`config.mk`:
```
export PLATFORM = ihp-sg13g2
export DESIGN_NAME = multiply_complex_sched
export DESIGN_NICKNAME = d
export VERILOG_FILES = /design/src/rtl/multiply_complex_sched_pkg.sv /design/src/rtl/multiply_complex_sched_rr_arbiter.sv /design/src/rtl/multiply_complex_sched.sv
export SDC_FILE = /design/constraint.sdc
export NUM_CORES = 1
export LEC_CHECK = 0
export ABC_AREA = 0
export BUFFER_PORTS_ARGS = -buffer_cell sg13g2_buf_1
export CELL_PAD_IN_SITES_DETAIL_PLACEMENT = 1
export CELL_PAD_IN_SITES_GLOBAL_PLACEMENT = 2
export CORE_ASPECT_RATIO = 0.9
export CORE_MARGIN = 25
export CORE_UTILIZATION = 29
export CTS_CLUSTER_DIAMETER = 40
export DETAILED_ROUTE_END_ITERATION = 6
export PLACE_DENSITY = 0.88
export SYNTH_ARGS = -nofsm -noshare
export SYNTH_HDL_FRONTEND = slang
export SYNTH_SLANG_ARGS = --single-unit
```
`constraint.sdc`:
```
create_clock -name clk -period 1.6 [get_ports clk]
set_input_delay 0.08 -clock clk [delete_from_list [all_inputs] [get_ports clk]]
set_output_delay 0.08 -clock clk [all_outputs]
set_load 0.02 [all_outputs]
```
`src/rtl/multiply_complex_sched_pkg.sv`:
```
// Shared definitions for the complex-multiplier scheduler and its arbiter.
package multiply_complex_sched_pkg;

   localparam int unsigned MCS_WIDTH_DEF        = 32;
   localparam int unsigned MCS_NREQ_DEF         = 4;
   localparam int unsigned MCS_MULT_LATENCY_DEF = 2;

   // Ceiling log2, used to size requester IDs.
   function automatic int unsigned mcs_clog2(input int unsigned n);
      int unsigned r;
      r = 0;
      while ((32'd1 << r) < n) r++;
      return r;
   endfunction

endpackage

```
`src/rtl/multiply_complex_sched_rr_arbiter.sv`:
```
// Round-robin arbiter: first asserted request at or after ptr, searching upward mod NREQ.
module rr_arbiter
   import multiply_complex_sched_pkg::*;
#(
   parameter  int unsigned NREQ = MCS_NREQ_DEF,
   localparam int unsigned IDW  = mcs_clog2(NREQ)
) (
   input  logic [NREQ-1:0] req,
   input  logic [IDW-1:0]  ptr,
   output logic [NREQ-1:0] grant,
   output logic [IDW-1:0]  grant_id,
   output logic            any
);

   logic [IDW-1:0] idx;

   always_comb begin
      grant    = '0;
      grant_id = '0;
      any      = 1'b0;
      idx      = '0;
      for (int unsigned i = 0; i < NREQ; i++) begin
         idx = IDW'((32'(ptr) + i) % NREQ);
         if (!any && req[idx]) begin
            any       = 1'b1;
            grant[idx] = 1'b1;
            grant_id  = idx;
         end
      end
   end

endmodule

```
`src/rtl/multiply_complex_sched.sv`:
```
// Shares one pipelined complex multiplier among NREQ requesters; products return
// in issue order tagged with the owning requester ID.
module multiply_complex_sched
   import multiply_complex_sched_pkg::*;
#(
   parameter  int unsigned WIDTH        = MCS_WIDTH_DEF,
   parameter  int unsigned NREQ         = MCS_NREQ_DEF,
   parameter  int unsigned MULT_LATENCY = MCS_MULT_LATENCY_DEF,
   localparam int unsigned IDW          = mcs_clog2(NREQ)
) (
   input  logic                  clk,
   input  logic                  rst_n,
   input  logic                  clear,
   input  logic [NREQ-1:0]       in_valid,
   input  logic [NREQ*WIDTH-1:0] in_x,
   input  logic [NREQ*WIDTH-1:0] in_y,
   output logic [NREQ-1:0]       in_ready,
   output logic [WIDTH-1:0]      mult_x,
   output logic [WIDTH-1:0]      mult_y,
   input  logic [WIDTH-1:0]      mult_z,
   output logic                  out_valid,
   output logic [IDW-1:0]        out_id,
   output logic [WIDTH-1:0]      out_data,
   output logic                  busy
);

   localparam int unsigned STAGES = MULT_LATENCY + 1;

   logic [IDW-1:0]             ptr;
   logic [IDW-1:0]             ptr_nxt;
   logic [IDW-1:0]             grant_id;
   logic [NREQ-1:0]            req;
   logic [NREQ-1:0]            grant;
   logic                       any;
   logic [STAGES-1:0]          tag_v;
   logic [STAGES-1:0]          tag_v_nxt;
   logic [STAGES-1:0][IDW-1:0] tag_id;
   logic                       out_valid_nxt;
   logic [WIDTH-1:0]           x_lane [NREQ];
   logic [WIDTH-1:0]           y_lane [NREQ];

   for (genvar g = 0; g < NREQ; g++) begin : g_lane
      assign x_lane[g] = in_x[g*WIDTH +: WIDTH];
      assign y_lane[g] = in_y[g*WIDTH +: WIDTH];
   end

   // Masking requests during clear suppresses the grant and the transfer together.
   assign req = clear ? '0 : in_valid;

   rr_arbiter #(.NREQ(NREQ)) u_arb (
      .req      (req),
      .ptr      (ptr),
      .grant    (grant),
      .grant_id (grant_id),
      .any      (any)
   );

   assign in_ready      = grant;
   assign ptr_nxt       = (32'(grant_id) == NREQ - 1) ? '0 : IDW'(32'(grant_id) + 32'd1);
   assign tag_v_nxt     = clear ? '0 : {tag_v[STAGES-2:0], any};
   assign out_valid_nxt = tag_v[STAGES-1] & ~clear;

   // Issue register, tag pipe aligned with the multiplier, and result capture.
   always_ff @(posedge clk or negedge rst_n) begin
      if (!rst_n) begin
         ptr       <= '0;
         mult_x    <= '0;
         mult_y    <= '0;
         tag_v     <= '0;
         tag_id    <= '0;
         out_valid <= 1'b0;
         out_id    <= '0;
         out_data  <= '0;
         busy      <= 1'b0;
      end else begin
         if (any) begin
            ptr    <= ptr_nxt;
            mult_x <= x_lane[grant_id];
            mult_y <= y_lane[grant_id];
         end
         tag_v  <= tag_v_nxt;
         tag_id <= {tag_id[STAGES-2:0], grant_id};
         if (out_valid_nxt) begin
            out_data <= mult_z;
            out_id   <= tag_id[STAGES-1];
         end
         out_valid <= out_valid_nxt;
         busy      <= (|tag_v_nxt) | out_valid_nxt;
      end
   end

endmodule

```
# --- Word level (Yosys, flattened, before mapping) ---
# Cells that the tools add are included.
word_totals:
  output_inout_bits: 104
  in_bits: 295
  regBits: 111
  elab_cells: 80
classes:
  addsub: 4
  n_reduce_logical: 11
  bitwise_logic: 7
  eq_ne: 1
  order_cmp: 9
  muxes: 37
ops:
  columns: ["operator", "n"]
  rows:
  - ["binary-select mux 32 bit (select 2 bit)", 2]
  - ["2-to-1 mux 32 bit", 4]
  - ["2-to-1 mux 4 bit", 5]
  - ["less-than comparator 2 x 3 -> 1 bit (second input constant)", 4]
  - ["2-to-1 mux 1 bit", 12]
  - ["bitwise OR 4 bit", 3]
  - ["2-to-1 mux 2 bit", 5]
  - ["binary-select mux 1 bit (select 2 bit)", 4]
  - ["demux 1 bit (select 2 bit)", 4]
  - ["greater-or-equal comparator 2 x 1 -> 1 bit (second input constant)", 4]
  - ["logical AND 1 bit", 7]
  - ["adder 2 x 1 -> 2 bit (second input constant)", 2]
  - ["adder 2 bit (second input constant)", 2]
  - ["greater-or-equal comparator 3 bit (second input constant)", 1]
  - ["logical NOT 1 bit", 3]
  - ["2-to-1 mux 3 bit", 1]
  - ["NOT 2 -> 3 bit", 1]
  - ["OR reduction 3 bit", 1]
  - ["== test 2 bit (second input constant)", 1]
  - ["bitwise AND 1 bit", 1]
  - ["NOT 1 bit", 1]
  - ["bitwise OR 1 bit", 1]

# --- Logic depth before layout (Yosys ltp) ---
logic_depth:
  word_depth: 17
  depth_mapped: 11
  mapped_depth_nobuf: 6

# --- Cells and area by module ---
# From an unflattened synthesis, not the netlist that was laid out.
unflattened:
  cells_unflattened: 554
  hier_area_um2: 11528.1
by_module_without_submodules:
  columns: ["mod", "cells_each", "area_each_um2", "n_inst", "seq_area_each_um2"]
  rows:
  - ["multiply_complex_sched", 523, 11225.1, 1, 5437.8]
  - ["rr_arbiter", 31, 303.0, 1, 0.0]

# --- Least setup slack after synthesis ---
# OpenSTA, ideal clock, no wires.
synth_path:
  path_type: "flip-flop to flip-flop"
  startpoint: "register ptr[0]"
  endpoint: "register mult_x[11]"
  synth_period_minus_slack_ps: 1371
  t_arrival_ps: 1233
  n_path_buf: 5
  slack_ps: 229
  setup_ps: 138
  path_stages_with_launch: 12
  required_ps: 1462
  path_cell_list: "dfrbpq_1 > buf_8 > nor2b_2 > and2_1 > a22oi_1 > buf_2 > a21oi_2 > buf_8 > buf_16 > buf_4 > mux2_1 > a221oi_1"
synth_via:
  elab_chain_len: 16
  elab_cells_between_ends: 29
  cone_classes: "add/sub (3); mux (19); bitwise (1); reduce/logical (6)"
synth_rtl:
  columns: ["element", "line", "rtl"]
  rows:
  - ["start: declaration", "multiply_complex_sched.sv:29", "logic [IDW-1:0] ptr;"]
  - ["start signal: assignment", "multiply_complex_sched.sv:77", "ptr <= ptr_nxt;"]
  - ["branches (longest 16 deep; another with adder 2 x 1 -> 2 bit)", null, null]
  - ["end signal: assignment", "multiply_complex_sched.sv:78", "mult_x <= x_lane[grant_id];"]
  - ["end: declaration", "multiply_complex_sched.sv:18", "output logic [WIDTH-1:0] mult_x,"]
# Several ways; the timed one is not identified. The select of a mux whose other input is x is not followed.
# A chain may end at the register's enable or synchronous reset.

# --- Worst setup path in the final report ---
layout_path:
  startpoint: "register ptr[1]"
  endpoint: "output in_ready[3]"
layout_via:
  elab_chain_len: 12
  elab_cells_between_ends: 47
  cone_classes: "add/sub (3); order compare (8); mux (23); bitwise (3); reduce/logical (10)"
layout_rtl:
  columns: ["element", "line", "rtl"]
  rows:
  - ["branches (longest 11 deep; another with less-than comparator 2 x 3 -> 1 bit)", null, null]
  - ["2-to-1 mux 4 bit *", "multiply_complex_sched_rr_arbiter.sv:24", "if (!any && req[idx]) begin"]
  - ["end: declaration", "multiply_complex_sched.sv:17", "output logic [NREQ-1:0] in_ready,"]
# Every way passes the cells marked *. The select of a mux whose other input is x is not followed.

==> flow_metrics.tcl <==
set metrics [dict create \
    dpl.hpwl_mm 40.5 \
    muxShareOfSynthArea_pct 14.5 \
    min_path_type "in -> reg" \
    final-hold-violation-count 0 \
    failed_checks "max-fanout violations, negative setup slack" \
    avgSynthCellArea_um2 16.2 \
    drive_above_1_share_pct 10.6 \
    rows 52 \
    drv_cap 0 \
    antennaDiodeCount 0 \
    finClkSkew_ns 0.0176 \
    antenna_found_initial 0 \
    yosysTopAreaCellShare_pct 42.3 \
    clk_pin_slew_ns 0.03 \
    grt_max_degree 17 \
    io-pin-count 399 \
    htree_num_levels 4 \
    drtAntennaViolNets 0 \
    fmax_ghz 0.603 \
    leakage_nw 1540 \
    setup_viol 8 \
    grt_first_pass_wirelength_mm 71.8 \
    syn-num-nets 1091 \
    vias 7925 \
    avgViaCountPerCell 5.76 \
    yosysTopAreaCell "dfrbpq_1" \
    first_iter_violations 640 \
    final_cells 1375 \
    nNetsFinal 1671 \
    grtUsageTotal_pct 9.52 \
    wirelength_mm 50.5 \
    dpl.cell_count 1264 \
    drv_fanout 1 \
    syn_inst 796 \
    overflow 0 \
    coreArea_um2 43500 \
    syn_to_final_growth_pct 45.9 \
    die_h_um 250 \
    rsz0062_at_grt "true" \
    route.detailed.drc 0 \
    synth.area.top_cells "dfrbpq_1 (42%), mux2_1 (15%), a221oi_1 (7.5%), a22oi_1 (5.9%), inv_1 (5.7%)" \
    yosys_warnings 1 \
    fin_ws_ns -0.0577 \
    wl_per_cell_um 36.7 \
    ir_worst_vdd_v 0.0134 \
    start_kind "flip-flop" \
    cts_made_buffers 17 \
    drv_slew 0 \
    tap_cells 0 \
    initial_utilization_pct 29.6 \
    p_total_mw 14.2 \
    powerDensity_nw_per_um2 757 \
    synthDistinctLibCells 28 \
    synth-compound-area-share_pct 20.0 \
    end_kind "output pin" \
    relSlewSlack_pct 89.1 \
    worst_slew_pin_slew_ns 0.273 \
    place.gp.congestion 0.641 \
    period_needed_ns 1.66 \
    period_share_pct 104 \
    cts_num_sinks 111 \
    netlist_area_um2 12900 \
    synth-seq-cells 111 \
    path_max_fanout 5 \
    cp.arrival_ns 1.58 \
    synth_comb_area_leader "compound AO/OA/AOI/OAI gates" \
    clkLatencyLatePin_ns 0.31 \
    cts_tree "done" \
    synth-seq-area-share_pct 42.3 \
    fill_cells 3162 \
    status "complete, but fails checks" \
    die-area_um2 67900 \
    clk_path_buf_depth 2 \
    portBuffers 398 \
    grt_pass1_vias 8790 \
    first_pass_iters 5 \
    worstSetupPathType "reg -> out" \
    cts_root_buf "buf_8" \
    die_x_um 272 \
    cp_data_required_time_ns 1.52 \
    synthSimpleGateAreaFrac_pct 10.8 \
    synth-xor-area-share_pct 0 \
    r2r_slack_ns -0.03 \
]
==> registers in the layout, summed over array words and instances, names as in the netlist <==
signal,count
mult_x,32
mult_y,32
out_data,32
tag_id,6
tag_v,3
out_id,2
ptr,2
busy,1
out_valid,1
==> Yosys cell counts (all sizes together) <==
cell type	count
nor3	5
nor2	71
inv	135
a21oi	69
nor2b	6
nor4	3
buf	72
nand2	3
a221oi	66
or3	1
o21ai	4
and2	68
nand3	2
or2	2
or4	2
mux2	103
dfrbpq	111
a22oi	70
nand4	1
a21o	2
==> cell type report <==
cell class | count | area, um^2 | share of cell area, %
clock buffers | 17 | 749 | 3.99
inverters | 135 | 740 | 3.95
multi-input cells | 478 | 5880 | 31.3
flip-flops and latches | 111 | 5440 | 29.0
clock inverters | 1 | 5.44 | 0.0290
repair buffers | 633 | 5950 | 31.7
==> where the power goes <==
group          switching, mW  internal [mW]  total [mW]
clock network          0.844           1.50        2.35
registers              0.366           5.22        5.59
logic                   3.30           2.97        6.27
total                   4.51           9.69        14.2
==> layout by cell type, fill, tap and decap left out, drive strengths merged <==
cell type,synthesis,final
buf,72,572
inv,135,136
dfrbpq,111,111
mux2,103,103
dlygate4sd3,0,78
nor2,71,71
a22oi,70,70
a21oi,69,69
and2,68,68
a221oi,66,66
nor2b,6,6
nor3,5,5
o21ai,4,4
nor4,3,3
nand2,3,3
or4,2,2
or2,2,2
a21o,2,2
nand3,2,2
nand4,1,1
or3,1,1
==> cell families (layout without fill, tap and decap cells) <==
logic type / Yosys count / after routing
AO/OA/AOI/OAI: 211 / 211
buffers and inverters: 207 / 786
multiplexers: 103 / 103
flip-flops: 111 / 111
AND/OR/NAND/NOR: 164 / 164
==> final timing paths <==
check | from | endpoint | cells after the start
min in group asynchronous | rst_n | out_data[23] | 1
hold reg to reg | tag_id[2] | tag_id[4] | 0
hold / removal | in_y[101] | mult_y[5] | 3
setup reg to reg | ptr[1] | mult_x[23] | 11
setup / recovery | ptr[1] | in_ready[3] | 10
max in group asynchronous | rst_n | mult_x[7] | 3
==> per-layer routing <==
metal | wire length [um] | vias up | global-route usage (%)
Metal1 | - | 4013 | -
Metal2 | 26100 | 3723 | 22.9
Metal3 | 23100 | 185 | 15.7
Metal4 | 1310 | 4 | 0.223
Metal5 | 14 | - | 0
==> critical path: stages, from the launching register on <==
cell	delay (ns)
dfrbpq_2	0.22
buf_8	0.08
mux2_1	0.14
or4_1	0.16
a221oi_1	0.15
buf_2	0.13
nor3_2	0.07
buf_8	0.11
buf_8	0.07
nor2b_2	0.06
buf_8	0.09
==> through the flow <==
stage	cell area (um^2)	hold WS [ns]	setup slack, ns	util [%]	TNS (ns)
6_report	18800	0.0107	-0.0577	43.1	-0.199
5_1_grt	18800	0.00218	-0.140	43.1	-3.96
4_1_cts	18500	0.0000653	-0.0759	42.4	-0.220
3_5_place_dp	16300	0.186	-0.131	37.5	-3.11
3_3_place_gp	16300	0.185	-0.0220	37.5	-0.121
2_1_floorplan	12900	0.177	0.229	-	0
==> repair_timing <==
item	CTS	global route
endpoints found under the setup margin	65	65
setup buffers	12	4
pin swaps	2	3
hold buffers	72	6
endpoints found under the hold margin	72	5
resized for setup	31	35
(Power assumes the default switching activity.)
